--- src/rtl/byte_encode_pkg.sv ---
// ---------------------------------------------------------------------------
// byte_encode_pkg
// Shared definitions for the ByteEncode_d packer: block geometry, counter
// widths, the sequencer state encoding and two small helpers.
//   bytes_for_d(d) : number of output bytes for a block of D-bit coefficients
//   mask_d(x, d)   : x with every bit at position >= d cleared
// ---------------------------------------------------------------------------
package byte_encode_pkg;

   localparam int MAX_D       = 12;
   localparam int N_COEFF     = 256;
   localparam int ACC_W       = MAX_D + 7;
   localparam int ACC_CNT_W   = 5;
   localparam int COEFF_CNT_W = $clog2(N_COEFF + 1);
   localparam int BYTE_CNT_W  = $clog2((N_COEFF * MAX_D) / 8 + 1);

   typedef enum logic [1:0] {
      IDLE = 2'd0,
      RUN  = 2'd1,
      DONE = 2'd2
   } state_t;

   // N_COEFF is a multiple of 8, so dividing first keeps the product exact.
   function automatic logic [BYTE_CNT_W-1:0] bytes_for_d(input logic [3:0] d);
      return BYTE_CNT_W'((N_COEFF / 8) * int'(d));
   endfunction

   function automatic logic [MAX_D-1:0] mask_d(input logic [MAX_D-1:0] x,
                                                input logic [3:0]       d);
      logic [MAX_D-1:0] m;
      for (int i = 0; i < MAX_D; i++) begin
         m[i] = (i < int'(d));
      end
      return x & m;
   endfunction

endpackage

--- src/rtl/bit_accumulator.sv ---
// ---------------------------------------------------------------------------
// bit_accumulator
// LSB-first bit reservoir for the packer. New coefficient bits are appended
// above the bits already held; whole bytes are removed from the bottom.
// Ports:
//   i_clk, i_rst    clock, synchronous active-high reset
//   i_clr           discard all held bits (start of a run)
//   i_push          append i_push_len low bits of i_push_data
//   i_push_data     coefficient, bits above i_push_len are ignored
//   i_push_len      number of bits to append (1..MAX_D)
//   i_pop           drop the lowest 8 bits
//   o_acc_lo        lowest 8 held bits (next byte)
//   o_acc_cnt       number of valid bits held
// The caller never pushes while 8 or more bits are held, so the reservoir
// never exceeds 7 + MAX_D bits. Push and pop are never requested together.
// ---------------------------------------------------------------------------
module bit_accumulator
   import byte_encode_pkg::*;
(
   input  logic                 i_clk,
   input  logic                 i_rst,
   input  logic                 i_clr,
   input  logic                 i_push,
   input  logic [MAX_D-1:0]     i_push_data,
   input  logic [3:0]           i_push_len,
   input  logic                 i_pop,
   output logic [7:0]           o_acc_lo,
   output logic [ACC_CNT_W-1:0] o_acc_cnt
);

   logic [ACC_W-1:0]     r_acc;
   logic [ACC_CNT_W-1:0] r_cnt;
   logic [ACC_W-1:0]     w_push_ext;

   // Masked coefficient widened to accumulator width before shifting.
   assign w_push_ext = {7'd0, mask_d(i_push_data, i_push_len)};

   // Reservoir update: clear, append above held bits, or drop one byte.
   always_ff @(posedge i_clk) begin
      if (i_rst || i_clr) begin
         r_acc <= {ACC_W{1'b0}};
         r_cnt <= 5'd0;
      end else if (i_push) begin
         r_acc <= r_acc | (w_push_ext << r_cnt);
         r_cnt <= r_cnt + {1'b0, i_push_len};
      end else if (i_pop) begin
         r_acc <= r_acc >> 8;
         r_cnt <= r_cnt - 5'd8;
      end
   end

   assign o_acc_lo  = r_acc[7:0];
   assign o_acc_cnt = r_cnt;

endmodule

--- src/rtl/byte_encode_packer.sv ---
// ---------------------------------------------------------------------------
// byte_encode_packer
// Packs N_COEFF coefficients of D bits (D = 1..MAX_D, chosen per run) into an
// LSB-first byte stream (Kyber ByteEncode_d). Coefficient i bit j lands in
// stream bit i*D+j; byte k bit m is stream bit 8k+m.
// Ports:
//   i_clk, i_rst     clock, synchronous active-high reset
//   i_start          request a run (sampled only when idle)
//   i_d_sel          coefficient width D, latched on an accepted start
//   i_coeff_valid    coefficient source valid
//   o_coeff_ready    packer takes the coefficient this cycle
//   i_coeff_in       coefficient, only bits [D-1:0] used
//   o_byte_valid     byte sink valid
//   i_byte_ready     sink takes the byte this cycle
//   o_byte_out       packed byte
//   o_busy           run in progress
//   o_done           one-cycle pulse after the last byte
//   o_err            one-cycle pulse after a start with illegal D
// All outputs are decoded from registered state only.
// ---------------------------------------------------------------------------
module byte_encode_packer
   import byte_encode_pkg::*;
(
   input  logic             i_clk,
   input  logic             i_rst,
   input  logic             i_start,
   input  logic [3:0]       i_d_sel,
   input  logic             i_coeff_valid,
   output logic             o_coeff_ready,
   input  logic [MAX_D-1:0] i_coeff_in,
   output logic             o_byte_valid,
   input  logic             i_byte_ready,
   output logic [7:0]       o_byte_out,
   output logic             o_busy,
   output logic             o_done,
   output logic             o_err
);

   state_t                 r_state;
   state_t                 w_state_nxt;
   logic [3:0]             r_d;
   logic [COEFF_CNT_W-1:0] r_coeff_cnt;
   logic [BYTE_CNT_W-1:0]  r_byte_cnt;
   logic                   r_err;

   logic                   w_d_ok;
   logic                   w_clr;
   logic                   w_coeff_ready;
   logic                   w_byte_valid;
   logic                   w_push;
   logic                   w_pop;
   logic [7:0]             w_acc_lo;
   logic [ACC_CNT_W-1:0]   w_acc_cnt;

   assign w_d_ok = (i_d_sel != 4'd0) && (i_d_sel <= 4'(MAX_D));

   bit_accumulator u_acc (
      .i_clk       (i_clk),
      .i_rst       (i_rst),
      .i_clr       (w_clr),
      .i_push      (w_push),
      .i_push_data (i_coeff_in),
      .i_push_len  (r_d),
      .i_pop       (w_pop),
      .o_acc_lo    (w_acc_lo),
      .o_acc_cnt   (w_acc_cnt)
   );

   // Next-state, handshake and accumulator control decode.
   always_comb begin
      w_state_nxt   = r_state;
      w_clr         = 1'b0;
      w_coeff_ready = 1'b0;
      w_byte_valid  = 1'b0;
      w_push        = 1'b0;
      w_pop         = 1'b0;
      case (r_state)
         IDLE: begin
            if (i_start && w_d_ok) begin
               w_clr       = 1'b1;
               w_state_nxt = RUN;
            end else begin
               w_state_nxt = IDLE;
            end
         end
         RUN: begin
            // Below 8 held bits we only fill; at 8 or more we only drain,
            // so the two handshakes are mutually exclusive by construction.
            w_coeff_ready = (w_acc_cnt < 5'd8) &&
                            (r_coeff_cnt < COEFF_CNT_W'(N_COEFF));
            w_byte_valid  = (w_acc_cnt >= 5'd8);
            w_push        = w_coeff_ready && i_coeff_valid;
            w_pop         = w_byte_valid && i_byte_ready;
            // The final byte leaves the accumulator empty since N*D is
            // byte-aligned, so counting bytes is enough to end the run.
            if (w_pop && ((r_byte_cnt + BYTE_CNT_W'(1)) == bytes_for_d(r_d))) begin
               w_state_nxt = DONE;
            end else begin
               w_state_nxt = RUN;
            end
         end
         DONE: begin
            w_state_nxt = IDLE;
         end
         default: begin
            w_state_nxt = IDLE;
         end
      endcase
   end

   // State, width latch, run counters and error pulse.
   always_ff @(posedge i_clk) begin
      if (i_rst) begin
         r_state     <= IDLE;
         r_d         <= 4'd0;
         r_coeff_cnt <= {COEFF_CNT_W{1'b0}};
         r_byte_cnt  <= {BYTE_CNT_W{1'b0}};
         r_err       <= 1'b0;
      end else begin
         r_state <= w_state_nxt;
         r_err   <= (r_state == IDLE) && i_start && !w_d_ok;
         if (w_clr) begin
            r_d         <= i_d_sel;
            r_coeff_cnt <= {COEFF_CNT_W{1'b0}};
            r_byte_cnt  <= {BYTE_CNT_W{1'b0}};
         end else begin
            if (w_push) begin
               r_coeff_cnt <= r_coeff_cnt + COEFF_CNT_W'(1);
            end
            if (w_pop) begin
               r_byte_cnt <= r_byte_cnt + BYTE_CNT_W'(1);
            end
         end
      end
   end

   // Unheld accumulator bits are always zero, so the low byte reads 0
   // whenever no byte is pending (including straight after reset).
   assign o_coeff_ready = w_coeff_ready;
   assign o_byte_valid  = w_byte_valid;
   assign o_byte_out    = w_acc_lo;
   assign o_busy        = (r_state == RUN);
   assign o_done        = (r_state == DONE);
   assign o_err         = r_err;

endmodule

--- config.mk ---
export PLATFORM = asap7
export DESIGN_NAME = byte_encode_packer
export DESIGN_NICKNAME = d
export VERILOG_FILES = /design/src/rtl/byte_encode_pkg.sv /design/src/rtl/bit_accumulator.sv /design/src/rtl/byte_encode_packer.sv
export SDC_FILE = /design/constraint.sdc
export NUM_CORES = 1
export LEC_CHECK = 0
export BUFFER_PORTS_ARGS = -buffer_cell BUFx2_ASAP7_75t_R
export CELL_PAD_IN_SITES_DETAIL_PLACEMENT = 0
export CELL_PAD_IN_SITES_GLOBAL_PLACEMENT = 1
export CORE_ASPECT_RATIO = 1.1
export CORE_MARGIN = 2.5
export CORE_UTILIZATION = 37
export CORNER = WC
export CTS_CLUSTER_SIZE = 14
export DETAILED_ROUTE_END_ITERATION = 10
export PLACE_DENSITY = 0.69
export SYNTH_ARGS = -nofsm -noshare
export SYNTH_HDL_FRONTEND = slang
export SYNTH_HIERARCHICAL = 1
export SYNTH_MINIMUM_KEEP_SIZE = 0
export SYNTH_SLANG_ARGS = --single-unit
--- constraint.sdc ---
# times in ps, capacitances in fF
create_clock -name i_clk -period 1060 [get_ports i_clk]
set_input_delay 106 -clock i_clk [delete_from_list [all_inputs] [get_ports i_clk]]
set_output_delay 106 -clock i_clk [all_outputs]
set_load 2 [all_outputs]
--- asap7_excerpts/config.mk ---
# Excerpt of asap7/config.mk
# A value set with ?= is a default, which the design's own settings replace.
export DONT_USE_CELLS          = *x1p*_ASAP7* *xp*_ASAP7*
export DONT_USE_CELLS          += SDF* ICG*
export IO_PLACER_H             ?= M4
export IO_PLACER_V             ?= M5
export MIN_ROUTING_LAYER       ?= M2
export MIN_CLK_ROUTING_LAYER   ?= M4
export MAX_ROUTING_LAYER       ?= M7
--- asap7_excerpts/tech.lef ---
# Excerpt of asap7/lef/asap7_tech_1x_201209.lef
LAYER M2
  TYPE ROUTING ;
  DIRECTION HORIZONTAL ;
  WIDTH 0.018 ;
  PITCH 0.045 0.036 ;
END M2
LAYER M3
  TYPE ROUTING ;
  DIRECTION VERTICAL ;
  PITCH 0.036 ;
  WIDTH 0.018 ;
END M3
LAYER M4
  TYPE ROUTING ;
  DIRECTION HORIZONTAL ;
  PITCH 0.048 ;
  WIDTH 0.024 ;
END M4
LAYER M5
  TYPE ROUTING ;
  DIRECTION VERTICAL ;
  PITCH 0.048 ;
  WIDTH 0.024 ;
END M5
LAYER M6
  TYPE ROUTING ;
  DIRECTION HORIZONTAL ;
  PITCH 0.064 ;
  WIDTH 0.032 ;
END M6
LAYER M7
  TYPE ROUTING ;
  DIRECTION VERTICAL ;
  PITCH 0.064 ;
  WIDTH 0.032 ;
  TYPE ROUTING ;
  DIRECTION VERTICAL ;
END M7
# Excerpt of asap7/lef/asap7sc7p5t_28_R_1x_220121a.lef
SITE asap7sc7p5t
  CLASS CORE ;
  SIZE 0.054 BY 0.270 ;
END asap7sc7p5t
--- asap7_excerpts/setRC.tcl ---
# Excerpt of asap7/setRC.tcl
# Resistance in kohm and capacitance in fF, per um of wire. Final timing uses extracted values instead.
set_layer_rc -layer M2 -resistance 4.62311E-02 -capacitance 1.84542E-01
set_layer_rc -layer M3 -resistance 3.63251E-02 -capacitance 1.53955E-01
set_layer_rc -layer M4 -resistance 2.03083E-02 -capacitance 1.89434E-01
set_layer_rc -layer M5 -resistance 1.93005E-02 -capacitance 1.71593E-01
set_layer_rc -layer M6 -resistance 1.18619E-02 -capacitance 1.76146E-01
set_layer_rc -layer M7 -resistance 1.25311E-02 -capacitance 1.47030E-01
set_wire_rc -signal -resistance 3.23151E-02 -capacitance 1.73323E-01
set_wire_rc -clock -resistance 5.13971E-02 -capacitance 1.44549E-01
--- asap7_excerpts/cells.lib ---
/* Excerpt of the cell library that the flow read, with its values unchanged. Cells: for some kinds
   of gate, the type with the most total area after synthesis of the first run. Some cells of the
   worst setup path after synthesis of the first run are included. Delay tables are given for some
   arcs of that path, cut to the rows and columns near its slews and loads. Of an arc's conditions,
   only those that set its delay on the path are kept. All files have the units and conditions of
   the first. Other cells, attributes and tables are omitted. */
/* asap7/lib/NLDM/asap7sc7p5t_AO_RVT_SS_nldm_211120.lib.gz */
library (asap7sc7p5t_AO_RVT_SS_nldm_211120) {
  delay_model : table_lookup;
  capacitive_load_unit (1,ff);
  leakage_power_unit : "1pW";
  time_unit : "1ps";
  voltage_unit : "1V";
  nom_temperature : 100;
  nom_voltage : 0.63;
  operating_conditions (PVT_0P63V_100C) {
    process : 1;
    temperature : 100;
    voltage : 0.63;
  }
  cell (AO21x1_ASAP7_75t_R) {
    area : 0.08748;
    leakage_power () {
      value : 1595.57;
    }
    pin (Y) {
      direction : output;
      function : "(A1 * A2) + (B)";
      max_capacitance : 46.08;
    }
    pin (A1) {
      direction : input;
      capacitance : 0.514506;
      rise_capacitance : 0.514506;
      fall_capacitance : 0.50706;
    }
    pin (A2) {
      direction : input;
      capacitance : 0.528252;
      rise_capacitance : 0.528014;
      fall_capacitance : 0.528252;
    }
    pin (B) {
      direction : input;
      capacitance : 0.529141;
      rise_capacitance : 0.525341;
      fall_capacitance : 0.529141;
    }
  }
}
/* asap7/lib/NLDM/asap7sc7p5t_INVBUF_RVT_SS_nldm_220122.lib.gz */
library (asap7sc7p5t_INVBUF_RVT_SS_nldm_211120) {
  lu_table_template (delay_template_7x7_x1) {
    variable_1 : input_net_transition;
    variable_2 : total_output_net_capacitance;
  }
  cell (BUFx2_ASAP7_75t_R) {
    area : 0.0729;
    leakage_power () {
      value : 1885.9;
    }
    pin (Y) {
      direction : output;
      function : "A";
      max_capacitance : 92.16;
    }
    pin (A) {
      direction : input;
      capacitance : 0.5065;
      rise_capacitance : 0.5065;
      fall_capacitance : 0.506375;
    }
  }
  cell (BUFx3_ASAP7_75t_R) {
    area : 0.08748;
    pin (Y) {
      direction : output;
      function : "A";
      max_capacitance : 92.16;
      timing () {
        related_pin : "A";
        timing_sense : positive_unate;
        timing_type : combinational;
        cell_fall (delay_template_7x7_x1) {
          index_1 ("20, 40, 80");
          index_2 ("5.76, 11.52");
          values ( \
            "39.1304, 49.1311", \
            "46.0787, 56.0753", \
            "57.2445, 67.4644" \
          );
        }
      }
    }
    pin (A) {
      direction : input;
      capacitance : 0.587707;
      rise_capacitance : 0.587656;
      fall_capacitance : 0.587707;
    }
  }
}
/* asap7/lib/NLDM/asap7sc7p5t_OA_RVT_SS_nldm_211120.lib.gz */
library (asap7sc7p5t_OA_RVT_SS_nldm_211120) {
  lu_table_template (delay_template_7x7_x1) {
    variable_1 : input_net_transition;
    variable_2 : total_output_net_capacitance;
  }
  cell (OA211x2_ASAP7_75t_R) {
    area : 0.11664;
    leakage_power () {
      value : 2244.72;
    }
    pin (Y) {
      direction : output;
      function : "(A1 * B * C) + (A2 * B * C)";
      max_capacitance : 92.16;
      timing () {
        related_pin : "B";
        timing_sense : positive_unate;
        timing_type : combinational;
        when : "(A1 * !A2 * C)";
        cell_rise (delay_template_7x7_x1) {
          index_1 ("20, 40");
          index_2 ("1.44, 2.88");
          values ( \
            "42.9015, 49.4173", \
            "48.0849, 54.5806" \
          );
        }
      }
    }
    pin (A1) {
      direction : input;
      capacitance : 0.452518;
      rise_capacitance : 0.450054;
      fall_capacitance : 0.452518;
    }
    pin (A2) {
      direction : input;
      capacitance : 0.481403;
      rise_capacitance : 0.481403;
      fall_capacitance : 0.480953;
    }
    pin (B) {
      direction : input;
      capacitance : 0.364942;
      rise_capacitance : 0.364942;
      fall_capacitance : 0.359935;
    }
    pin (C) {
      direction : input;
      capacitance : 0.375156;
      rise_capacitance : 0.375156;
      fall_capacitance : 0.368269;
    }
  }
}
/* asap7/lib/NLDM/asap7sc7p5t_SEQ_RVT_SS_nldm_220123.lib */
library (asap7sc7p5t_SEQ_RVT_SS_nldm_220123) {
  lu_table_template (delay_template_7x7) {
    variable_1 : input_net_transition;
    variable_2 : total_output_net_capacitance;
  }
  cell (DFFHQNx1_ASAP7_75t_R) {
    area : 0.2916;
    leakage_power () {
      value : 3148.24;
    }
    pin (QN) {
      direction : output;
      function : "IQN";
      max_capacitance : 46.08;
      timing () {
        related_pin : "CLK";
        timing_sense : non_unate;
        timing_type : rising_edge;
        cell_rise (delay_template_7x7) {
          index_1 ("5, 10");
          index_2 ("1.44, 2.88");
          values ( \
            "76.5347, 89.0468", \
            "78.3365, 90.8545" \
          );
        }
      }
    }
    pin (CLK) {
      direction : input;
      capacitance : 0.446638;
      rise_capacitance : 0.446567;
      fall_capacitance : 0.446638;
    }
    pin (D) {
      direction : input;
      capacitance : 0.524726;
      rise_capacitance : 0.524726;
      fall_capacitance : 0.518657;
    }
    ff (IQN,IQNN) {
      clocked_on : "CLK";
      next_state : "!D";
    }
  }
}
/* asap7/lib/NLDM/asap7sc7p5t_SIMPLE_RVT_SS_nldm_211120.lib.gz */
library (asap7sc7p5t_SIMPLE_RVT_SS_nldm_211120) {
  lu_table_template (delay_template_7x7_x1) {
    variable_1 : input_net_transition;
    variable_2 : total_output_net_capacitance;
  }
  cell (AND2x2_ASAP7_75t_R) {
    area : 0.08748;
    pin (Y) {
      direction : output;
      function : "(A * B)";
      max_capacitance : 92.16;
      timing () {
        related_pin : "A";
        timing_sense : positive_unate;
        timing_type : combinational;
        cell_fall (delay_template_7x7_x1) {
          index_1 ("20, 40, 80");
          index_2 ("1.44, 2.88");
          values ( \
            "34.9035, 39.6551", \
            "42.3114, 47.0452", \
            "54.4402, 59.4088" \
          );
        }
      }
    }
    pin (A) {
      direction : input;
      capacitance : 0.447496;
      rise_capacitance : 0.447496;
      fall_capacitance : 0.437154;
    }
    pin (B) {
      direction : input;
      capacitance : 0.490388;
      rise_capacitance : 0.489888;
      fall_capacitance : 0.490388;
    }
  }
  cell (AND3x1_ASAP7_75t_R) {
    area : 0.08748;
    leakage_power () {
      value : 1507.8;
    }
    pin (Y) {
      direction : output;
      function : "(A * B * C)";
      max_capacitance : 46.08;
    }
    pin (A) {
      direction : input;
      capacitance : 0.548668;
      rise_capacitance : 0.547046;
      fall_capacitance : 0.548668;
    }
    pin (B) {
      direction : input;
      capacitance : 0.511133;
      rise_capacitance : 0.511133;
      fall_capacitance : 0.501984;
    }
    pin (C) {
      direction : input;
      capacitance : 0.510343;
      rise_capacitance : 0.510343;
      fall_capacitance : 0.499426;
    }
  }
  cell (NAND2x1_ASAP7_75t_R) {
    area : 0.08748;
    pin (Y) {
      direction : output;
      function : "(!A) + (!B)";
      max_capacitance : 46.08;
      timing () {
        related_pin : "B";
        timing_sense : negative_unate;
        timing_type : combinational;
        cell_rise (delay_template_7x7_x1) {
          index_1 ("20, 40");
          index_2 ("0.72, 1.44");
          values ( \
            "17.548, 22.3197", \
            "23.1055, 29.3877" \
          );
        }
      }
    }
    pin (A) {
      direction : input;
      capacitance : 0.924899;
      rise_capacitance : 0.924899;
      fall_capacitance : 0.89242;
    }
    pin (B) {
      direction : input;
      capacitance : 0.924444;
      rise_capacitance : 0.924352;
      fall_capacitance : 0.924444;
    }
  }
}
* Use of the excerpt's cells after synthesis of the first run *
cells by type
  cell              count  area (µm²)
  DFFHQNx1          49     14.288
  AND3x1            37     3.237
  OA211x2           26     3.033
  AND2x2            31     2.712
  BUFx2             36     2.624
  AO21x1            27     2.362
  NAND2x1           25     2.187
  BUFx3             6      0.525
  other types (35)  218    24.509
  total             455    55.477

* Worst setup path after synthesis of the first run, arc by arc *
Ideal clock, no wire load.

launch
  path type = register to register
  clock arrival at the launching flip-flop = 0.0 ps

arcs
  cell      timing arc  edge in and out  input slew (ps)  fanout  output load (fF)  arc delay (ps)
  DFFHQNx1  CLK to QN   rise to rise     0.0              4       2.51              84.0
  INVx1     A to Y      rise to fall     53.7             2       1.02              22.8
  BUFx3     A to Y      fall to fall     23.6             12      8.36              44.9
  OR2x2     B to Y      fall to fall     34.8             3       1.34              43.0
  OR5x2     E to Y      fall to fall     17.4             7       3.92              102.0
  INVx1     A to Y      fall to rise     46.9             6       4.43              49.3
  INVx1     A to Y      rise to fall     71.2             6       3.48              44.8
  BUFx2     A to Y      fall to fall     49.8             10      5.84              55.6
  AND2x2    A to Y      fall to fall     36.5             4       2.43              44.3
  NAND2x1   B to Y      fall to rise     20.5             1       0.36              15.3
  OA211x2   B to Y      rise to rise     24.2             1       0.51              39.8
  BUFx2     A to Y      rise to rise     16.5             1       0.52              25.3

end of the path
  data arrival time = 571.0 ps
  required time = 1032.4 ps
  setup slack = 461.5 ps

==> flow_summary.ini, run 1 <==
[place]
gp_congestion = 0.5561
port_buffers = 33
hpwlAfterDp_um = 892
pre_cts_ws_ps = 286.4

[worst_setup_path]
critPathKind = flop to flop
reg2reg_slack_ps = 272
worstPathArrival_ps = 874
timing.rr.end = u_acc/r_acc[8]$_SDFFE_PP0P_
critical_path.max_fanout = 15
crit_path_start = u_acc/o_acc_cnt[4]$_SDFFE_PP0P_
crit_path_end = u_acc/r_acc[8]$_SDFFE_PP0P_
r2r-start = u_acc/o_acc_cnt[4]$_SDFFE_PP0P_
crit_required_ps = 1146
r2r_cells = 9
endpoint_kind = flop
critPathLaunchType = flop

[sta]
rsz0062_at_grt = false
slew_violations = 0
max_freq_mhz = 1269
setup_ws_ps = 271.8
fin_crit_ps = 788.2
worstMarginPinSlew_ps = 252.5
finalCritPeriodShare_pct = 74.36
hold_viol_final = 0
slew_headroom_pct = 21.10
setup_tns_ps = 0
fin_skew_ps = 7.470
final-setup-viol-count = 0

[power]
p_leak_nw = 751.1
p_per_area_mw_per_mm2 = 1757
ir_drop_mv = 0.5907

[synthesis]
synthCells = 455
synth_area_um2 = 55.48
synth.avg_cell_area_um2 = 0.1219
synth-seq-cells = 49
synth_ff_type = DFFHQNx1
ys.warnings.count = 33
synth_nets = 479
async_flop_share_pct = 0
yosysSeqAreaShare_pct = 25.76
synth.distinct_cells = 43

[floorplan]
fp-row-count = 46
core_area_um2 = 144.2
die_h_um = 17.84
die_w_um = 16.68
start_util_pct = 38.47
die_area_um2 = 297.5
ios = 34

[layout]
layout_common_cells = 49 x DFFHQNx1, 46 x INVx1, 38 x BUFx2
drive_gt1_share_pct = 40.89
syn2layout_area_growth_pct = 4.494
layout_commonest_cell = DFFHQNx1
final_nets = 473
num_antenna_cells = 0

[worst_hold_path]
hold_start = i_rst
hold_path.class = input port to flop

[global_routing]
grt_pass1_vias = 3658
grt_pass1_wl_um = 1825
overflow = 0
grt_usage_pct = 4.618
grt_max_degree = 26

[detailed_routing]
vias_per_cell = 7.384
via_count = 4002
drt_pass1_iterations = 4
drt_iter0_drc = 116
ant_nets = 0
drc_errors = 0
drt-total-wl_um = 1177
wl_per_cell_um = 2.172

[clock_tree]
cts.sinks = 49
htree_levels = 2
clock_path_buffers = 2
cts_hold_buf = 0
clock_latency_ps = 89
numCtsBuffers = 5
cts.repair.resized = 0
cts_tree = built
clk_pin_slew_ps = 47
clockRootBuffer = BUFx4
cts_setup_buffers = 0

[outcome]
status = completed

[flow_run]
cap_violations = 0
worst min-delay path by stage:
stage	endpoint	slack [ps]	cells past startpoint
after global placement	u_acc/r_acc[14]$_SDFFE_PP0P_	94	1
after CTS	r_state[0]$_SDFF_PP0_	41	2
after global routing	r_state[0]$_SDFF_PP0_	40	2
after floorplan	u_acc/r_acc[14]$_SDFFE_PP0P_	90	1
final	r_state[0]$_SDFF_PP0_	42	2
after detailed placement	u_acc/r_acc[14]$_SDFFE_PP0P_	95	1
metal layers:
layer  global-route usage, %  wire length (um)  vias up  share of wire (%)
M7                         0                 0        -                  0
M6                         0                 0        0                  0
M5                     1.669                41        2                3.5
M4                     1.278                78       30                6.6
M3                     8.616               538      174                 46
M2                     10.88               518     2200                 44
M1                         -                 -     1596                  -
synthesized netlist by cell type, types with 2 or more instances:
master,number,area (um^2)
AO211x2,4,0.9331
AO32x1,9,1.050
OR4x1,6,0.6124
OA211x2,26,3.033
AND2x4,2,0.2916
BUFx3,6,0.5249
AND2x2,31,2.712
AND3x1,37,3.237
DFFHQNx1,49,14.29
OAI21x1,8,0.9331
AOI221x1,2,0.4082
AOI22x1,2,0.2916
INVx1,46,2.012
OA21x2,27,2.756
OR5x1,5,0.5832
NOR2x1,8,0.6998
AOI21x1,3,0.3499
XNOR2x2,6,0.9623
OA22x2,2,0.2916
AO22x1,2,0.2624
OR5x2,2,0.2624
OR3x1,12,1.050
BUFx6f,5,0.7290
OR2x2,9,0.7873
OA31x2,4,0.8748
BUFx2,36,2.624
XOR2x2,9,1.443
FAx1,3,0.6124
OA221x2,4,0.9331
AO221x1,9,1.312
AO21x1,27,2.362
NAND2x1,25,2.187
AND5x1,4,0.4666
AND4x1,8,0.8165
AO31x2,6,1.400
BUFx4f,4,0.4666
layout make-up:
cell class              instances  area [um^2]
clock inverters                 1       0.3208
repair buffers                 38        2.770
flip-flops and latches         49        14.29
clock buffers                   7        1.064
well taps                      92        2.683
inverters                      47        2.070
fillers                       750        86.23
multi-input cells             308        34.77
cells by family (layout without fill, tap and decap cells):
family                     Yosys count  in the layout  share of synthesized area (%)
adders and majority gates            3              3                          1.104
DFF                                 49             49                          25.76
AOI/OAI and AO/OA                  138            138                          31.77
xor gates and xnor gates            15             15                          4.336
and+or+nand+nor                    152            152                          25.47
buffers and inverters               98             93                          11.56
critical path, cell delays in order, from the launching register on:
cell      delay, ps
DFFHQNx1        142
INVx1            63
OR2x2            53
OR5x2           106
INVx1            89
INVx1           120
NAND2x1          96
NAND2x1          23
OA211x2          57
AO21x1           35
per-stage QoR:
step | std cells | util, % | hold slack (ps) | cell area (um^2) | power [mW]
after global routing | 542 | 40.20 | 39.91 | 57.97 | 0.1046
after global placement | 534 | 39.24 | 94.35 | 56.59 | 0.07223
final | 542 | 40.20 | 41.51 | 57.97 | 0.1018
after detailed placement | 534 | 39.24 | 94.61 | 56.59 | 0.07233
after floorplan | 455 | - | 90.43 | 55.48 | 0.06970
after CTS | 542 | 40.20 | 41.38 | 57.97 | 0.1020
where the power goes:
group | switching [mW] | internal [mW]
sequential | 0.00114 | 0.0443
combinational | 0.0131 | 0.0112
clock | 0.0154 | 0.0160
total | 0.0296 | 0.0715
flip-flops by register name, summed over array words and instances, names as in the netlist:
name             cells
u_acc/r_acc         19
r_byte_cnt           9
r_coeff_cnt          9
u_acc/o_acc_cnt      5
r_d                  4
r_state              2
o_err                1
No activity file was read; power rests on OpenSTA's default activity.
==> run 2: changes to the inputs <==
--- a/config.mk
+++ b/config.mk
@@ -5,6 +5,7 @@
 export SDC_FILE = /design/constraint.sdc
 export NUM_CORES = 1
 export LEC_CHECK = 0
+export ABC_AREA = 1
 export BUFFER_PORTS_ARGS = -buffer_cell BUFx2_ASAP7_75t_R
 export CELL_PAD_IN_SITES_DETAIL_PLACEMENT = 0
 export CELL_PAD_IN_SITES_GLOBAL_PLACEMENT = 1
@@ -14,7 +15,7 @@
 export CORNER = WC
 export CTS_CLUSTER_SIZE = 14
 export DETAILED_ROUTE_END_ITERATION = 10
-export PLACE_DENSITY = 0.69
+export PLACE_DENSITY = 0.71
 export SYNTH_ARGS = -nofsm -noshare
 export SYNTH_HDL_FRONTEND = slang
 export SYNTH_HIERARCHICAL = 1
==> constraint.sdc (replaced) <==
# times in ps, capacitances in fF
create_clock -name i_clk -period 690 [get_ports i_clk]
set_input_delay 69 -clock i_clk [delete_from_list [all_inputs] [get_ports i_clk]]
set_output_delay 69 -clock i_clk [all_outputs]
set_load 2 [all_outputs]
==> run 2 against run 1 <==
Clock power grew 11%. Setup slack got worse by 170 ps. Largest cell class unchanged. Non-clock buffer count is 5 higher. Count of clock-buffer cells in the layout down 1.
==> flow_summary.ini, run 2 <==
[layout]
layout_commonest_cell = OAI21x1
final_nets = 543
layout_common_cells = 63 x OAI21x1, 59 x NAND2x1, 55 x AOI21x1
syn2layout_area_growth_pct = 4.492
top_register = u_acc/r_acc
top_regs = u_acc/r_acc (19), r_byte_cnt (9), r_coeff_cnt (9)
drive_gt1_share_pct = 22.69
fill_cells = 829
largest_register_ffs = 19
num_antenna_cells = 0

[synthesis]
synthCells = 506
synth_nets = 530
ys.warnings.count = 33
synth_top_area_share_pct = 23.92
async_flop_share_pct = 0
synth_area_um2 = 59.73
synth-seq-cells = 49
synth.distinct_cells = 40
yosysSeqAreaShare_pct = 23.92
synth_ff_type = DFFHQNx1
yosys.area.top_type = DFFHQNx1
yosys.cell_count.top_type = OAI21x1
netlist_top_cells_area = DFFHQNx1 24%, OAI21x1 12%, AOI21x1 11%
synth.avg_cell_area_um2 = 0.1181
ys_top_cells_by_count = 63 x OAI21x1, 59 x NAND2x1, 55 x AOI21x1

[sta]
worstMarginPinSlew_ps = 198.8
max_freq_mhz = 1699
rsz0062_at_grt = false
fin_crit_ps = 588.6
slew_headroom_pct = 37.87
hold_viol_final = 0
fin_skew_ps = 5.778
final-setup-viol-count = 0
setup_tns_ps = 0
slew_violations = 0
hold_slack_ps = 10.04
finalCritPeriodShare_pct = 85.31

[worst_hold_path]
hold_path.class = input port to flop
hold_start = i_d_sel[1]
whs_path_depth = 2
hold_end = r_d[1]$_SDFFE_PP0P_

[detailed_routing]
ant_nets = 0
via_count = 4110
drt-total-wl_um = 1191
drc_errors = 0
wl_per_cell_um = 1.933
vias_per_cell = 6.672
drt_pass1_iterations = 4
drt_iter0_drc = 40

[place]
port_buffers = 33
gp_congestion = 0.5337
hpwlAfterDp_um = 987

[power]
ir_drop_mv = 0.8203
p_leak_nw = 775.3
totalPowerFinal_mw = 0.1542
p_per_area_mw_per_mm2 = 2470

[worst_setup_path]
endpoint_kind = flop
critPathKind = flop to flop
crit_required_ps = 757
worstPathArrival_ps = 655
reg2reg_slack_ps = 101
r2r_cells = 9
timing.rr.end = u_acc/o_acc_cnt[4]$_SDFFE_PP0P_
r2r-start = u_acc/o_acc_cnt[3]$_SDFFE_PP0P_
critPathLaunchType = flop
critical_path.max_fanout = 16

[global_routing]
use_m4_pct = 1.498
grt_pass1_vias = 3956
globalRoutem2Util_pct = 9.661
grt_max_degree = 20
grt.busiest_layer = M3
overflow = 0
grt_usage_pct = 4.646
grt_pass1_wl_um = 1952
grt_use_m3_pct = 10.15

[clock_tree]
numCtsBuffers = 5
clk_pin_slew_ps = 43
htree_levels = 2
clockRootBuffer = BUFx4
cts.sinks = 49
clock_path_buffers = 2
cts_setup_buffers = 0
cts.repair.resized = 0
clock_latency_ps = 86
cts_tree = built
cts_hold_buf = 0

[floorplan]
ios = 34
die_h_um = 18.33
die_area_um2 = 313.6
die_w_um = 17.11
core_area_um2 = 156.1
fp-row-count = 48
start_util_pct = 38.28

[flow_run]
cap_violations = 0

[outcome]
status = completed
## run 2: changes by cell type in the layout (fill, tap and decap cells not counted), sizes merged, moves of 10 or more
| cell | previous run | this run |
|---|---|---|
| OAI21 | 8 | 63 |
| OA21 | 27 | 11 |
| AO221 | 10 | 0 |
| NOR2 | 8 | 39 |
| AOI21 | 3 | 55 |
| NAND2 | 26 | 62 |
| OA211 | 26 | 5 |
| INV | 47 | 64 |
| AND3 | 37 | 12 |
## run 2: routing by layer
metal	wire length [um]	vias to the layer above
M1	-	1686
M2	466	2257
M3	622	140
M4	75	27
M5	27	0
M6	0	0
M7	0	-
## run 2: how the worst max path moves through the flow
stage | cells after the start | end | from | slack (ps)
global placement | 9 | u_acc/o_acc_cnt[4]$_SDFFE_PP0P_ | u_acc/o_acc_cnt[3]$_SDFFE_PP0P_ | 112
finish | 9 | u_acc/o_acc_cnt[4]$_SDFFE_PP0P_ | u_acc/o_acc_cnt[3]$_SDFFE_PP0P_ | 101
detailed placement | 9 | u_acc/o_acc_cnt[4]$_SDFFE_PP0P_ | u_acc/o_acc_cnt[3]$_SDFFE_PP0P_ | 102
CTS | 9 | u_acc/o_acc_cnt[4]$_SDFFE_PP0P_ | u_acc/o_acc_cnt[3]$_SDFFE_PP0P_ | 99
floorplan | 11 | u_acc/r_acc[17]$_SDFFE_PP0P_ | u_acc/o_acc_cnt[3]$_SDFFE_PP0P_ | 138
global route | 9 | u_acc/o_acc_cnt[4]$_SDFFE_PP0P_ | u_acc/o_acc_cnt[3]$_SDFFE_PP0P_ | 72
## run 2: area by class of cell
| type | instances | area (um^2) | share of cell area (%) |
|---|---|---|---|
| Clock buffer | 6 | 0.5832 | 0.9344 |
| Clock inverter | 2 | 0.1750 | 0.2803 |
| Inverter | 62 | 2.931 | 4.695 |
| Multi-Input combinational cell | 358 | 38.49 | 61.67 |
| Sequential cell | 49 | 14.29 | 22.89 |
| Tap cell | 96 | 2.799 | 4.485 |
| Timing Repair Buffer | 43 | 3.149 | 5.046 |
## run 2: kinds of logic after synthesis
family	synth area share (%)
AOI/OAI and AO/OA	34.76
and+or+nand+nor	27.58
buffers and inverters	11.64
DFF	23.92
xor gates and xnor gates	1.074
adders and majority gates	1.025
## run 2: worst max-delay path, stage by stage, from the launching register on
cell and delay [ps]:
DFFHQNx1 92, INVx2 41, OR2x2 53, OR3x2 67, NOR2x2 61, NOR2x1 100, AO21x1 57, AO21x1 41
AOI21x1 19, OA21x2 36
## run 2: power breakdown
group          internal (mW)  switching, mW
registers             0.0691        0.00228
clock network         0.0127         0.0221
logic                 0.0171         0.0301
total                 0.0989         0.0545
## run 2: per-stage QoR
step	utilization (%)	cell area [um^2]	setup slack, ps	instances
6_report	39.99	62.42	101.4	616
5_1_grt	39.99	62.42	72.29	616
4_1_cts	39.99	62.42	98.83	616
3_5_place_dp	39.51	61.66	102.2	608
3_3_place_gp	39.51	61.66	111.7	608
2_1_floorplan	-	59.73	138.4	506
==> run 3: changes to the inputs <==
--- a/config.mk
+++ b/config.mk
@@ -16,6 +16,7 @@
 export CTS_CLUSTER_SIZE = 14
 export DETAILED_ROUTE_END_ITERATION = 10
 export PLACE_DENSITY = 0.71
+export REMOVE_ABC_BUFFERS = 1
 export SYNTH_ARGS = -nofsm -noshare
 export SYNTH_HDL_FRONTEND = slang
 export SYNTH_HIERARCHICAL = 1
==> run 3 against run 2 <==
Clock skew grew 1.4 ps. Utilization grew 0.66 points. Register-to-register slack lost 19 ps. Largest cell class unchanged. Largest power group unchanged.
==> flow_summary.ini, run 3 (synthesis results as in run 2) <==
[detailed_routing]
drc_errors = 0
via_count = 3943
vias_per_cell = 6.391
wl_m3_um = 570
wl_per_cell_um = 1.861
drt-total-wl_um = 1148
wl_m4_um = 62
drt_pass1_iterations = 2
drt_iter0_drc = 53
drt-m2-wl_um = 484
ant_nets = 0

[worst_setup_path]
critPathKind = flop to flop
cp_slowest_stage_delay_ps = 123
path_common_cell = AO21x1
cp_num_buf_inv = 2
crit_required_ps = 756
critical_path.max_fanout = 18
worstPathArrival_ps = 674
endpoint_kind = flop
critPathLaunchType = flop
crit_chain = INVx2 -> OR2x2 -> OR3x2 -> NOR2x2 -> INVx1 -> AO21x1 -> AO21x1 -> AOI21x1
cp_slowest_cell = INVx1
cp_top_family = simple AND/OR/NAND/NOR gates

[layout]
final_cell_area_um2 = 63.45
top_register = u_acc/r_acc
fin_cells = 617
syn2layout_area_growth_pct = 6.225
layout_common_cells = 63 x OAI21x1, 59 x NAND2x1, 55 x AOI21x1
drive_gt1_share_pct = 22.84
top_regs = u_acc/r_acc (19), r_byte_cnt (9), r_coeff_cnt (9)
largest_register_ffs = 19
final_nets = 544
num_antenna_cells = 0
layout_commonest_cell = OAI21x1

[place]
place_area_um2 = 61.72
hpwlAfterDp_um = 945.9
gp_congestion = 0.5252
dp.cells = 609
port_buffers = 33

[floorplan]
ios = 34
die_w_um = 17.11
die_area_um2 = 313.6
start_util_pct = 38.28
fp-row-count = 48
core_area_um2 = 156.1
die_h_um = 18.33

[clock_tree]
clockRootBuffer = BUFx4
clock_path_buffers = 2
clock_latency_ps = 89
cts_setup_buffers = 0
clk_pin_slew_ps = 48
cts_hold_buf = 0
cts.repair.resized = 0
cts.sinks = 49
htree_levels = 2
cts_tree = built
numCtsBuffers = 5

[sta]
finalCritPeriodShare_pct = 88.13
fin_skew_ps = 7.167
setup_tns_ps = 0
fin_crit_ps = 608.1
worstMarginPinSlew_ps = 249.8
slew_headroom_pct = 21.94
hold_viol_final = 0
slew_violations = 0
final-setup-viol-count = 0
rsz0062_at_grt = false
max_freq_mhz = 1644

[power]
seqPwrFrac_pct = 40.1
p_clk_share_pct = 33.0
p_per_area_mw_per_mm2 = 2805
internal_power_mw = 0.1205
combPwrFrac_pct = 26.9
p_leak_nw = 794.8
switching_share_pct = 31.84
ir_drop_mv = 0.9245
p_switching_mw = 0.05669

[flow_run]
cap_violations = 0

[global_routing]
grt_pass1_vias = 3851
grt_usage_pct = 4.518
overflow = 0
grt_pass1_wl_um = 1896
grt_max_degree = 19

[outcome]
status = completed

[worst_hold_path]
hold_path.class = input port to flop
-- run 3: per-stage QoR --
stage                     power (mW)  utilization (%)  worst slack (ps)  hold slack [ps]
final                         0.1780            40.66             81.91            8.199
after global routing          0.1840            40.66             55.32            2.450
after CTS                     0.1793            40.66             83.11            5.179
after detailed placement      0.1227            39.55             85.79            84.80
after global placement        0.1225            39.55             92.42            84.34
after floorplan               0.1137                -            -92.82            80.45
-- run 3: power by group through the flow --
stage	Sequential, mW	Clock [mW]	Combinational, mW
5_1_grt	0.0717	0.0615	0.0509
2_1_floorplan	0.0754	0	0.0383
6_report	0.0715	0.0587	0.0478
3_3_place_gp	0.0744	0	0.0480
3_5_place_dp	0.0745	0	0.0483
4_1_cts	0.0715	0.0594	0.0484
-- run 3: cell type report --
type / count / area (um^2)
fill: 798 / 92.61
sequential: 49 / 14.29
multi-input combinational: 358 / 38.49
clock buffer: 7 / 1.385
tap: 96 / 2.799
timing repair buffer: 44 / 3.208
inverter: 62 / 2.931
clock inverter: 1 / 0.3499
-- run 3: worst paths after layout --
kind | endpoint | slack [ps] | startpoint | cells past startpoint
setup reg to reg | u_acc/r_acc[12]$_SDFFE_PP0P_ | 82 | u_acc/o_acc_cnt[4]$_SDFFE_PP0P_ | 8
hold / removal | r_d[1]$_SDFFE_PP0P_ | 8 | i_d_sel[1] | 2
setup / recovery | u_acc/r_acc[12]$_SDFFE_PP0P_ | 82 | u_acc/o_acc_cnt[4]$_SDFFE_PP0P_ | 8
hold reg to reg | u_acc/r_acc[16]$_SDFFE_PP0P_ | 84 | u_acc/r_acc[16]$_SDFFE_PP0P_ | 1
-- run 3: per-layer routing --
layer | vias up | part of all wire, % | GRT usage, %
M7 | - | 0 | 0
M6 | 0 | 0 | 0
M5 | 0 | 2.6 | 1.085
M4 | 26 | 5.4 | 1.412
M3 | 112 | 50 | 8.991
M2 | 2117 | 42 | 10.32
M1 | 1688 | - | -
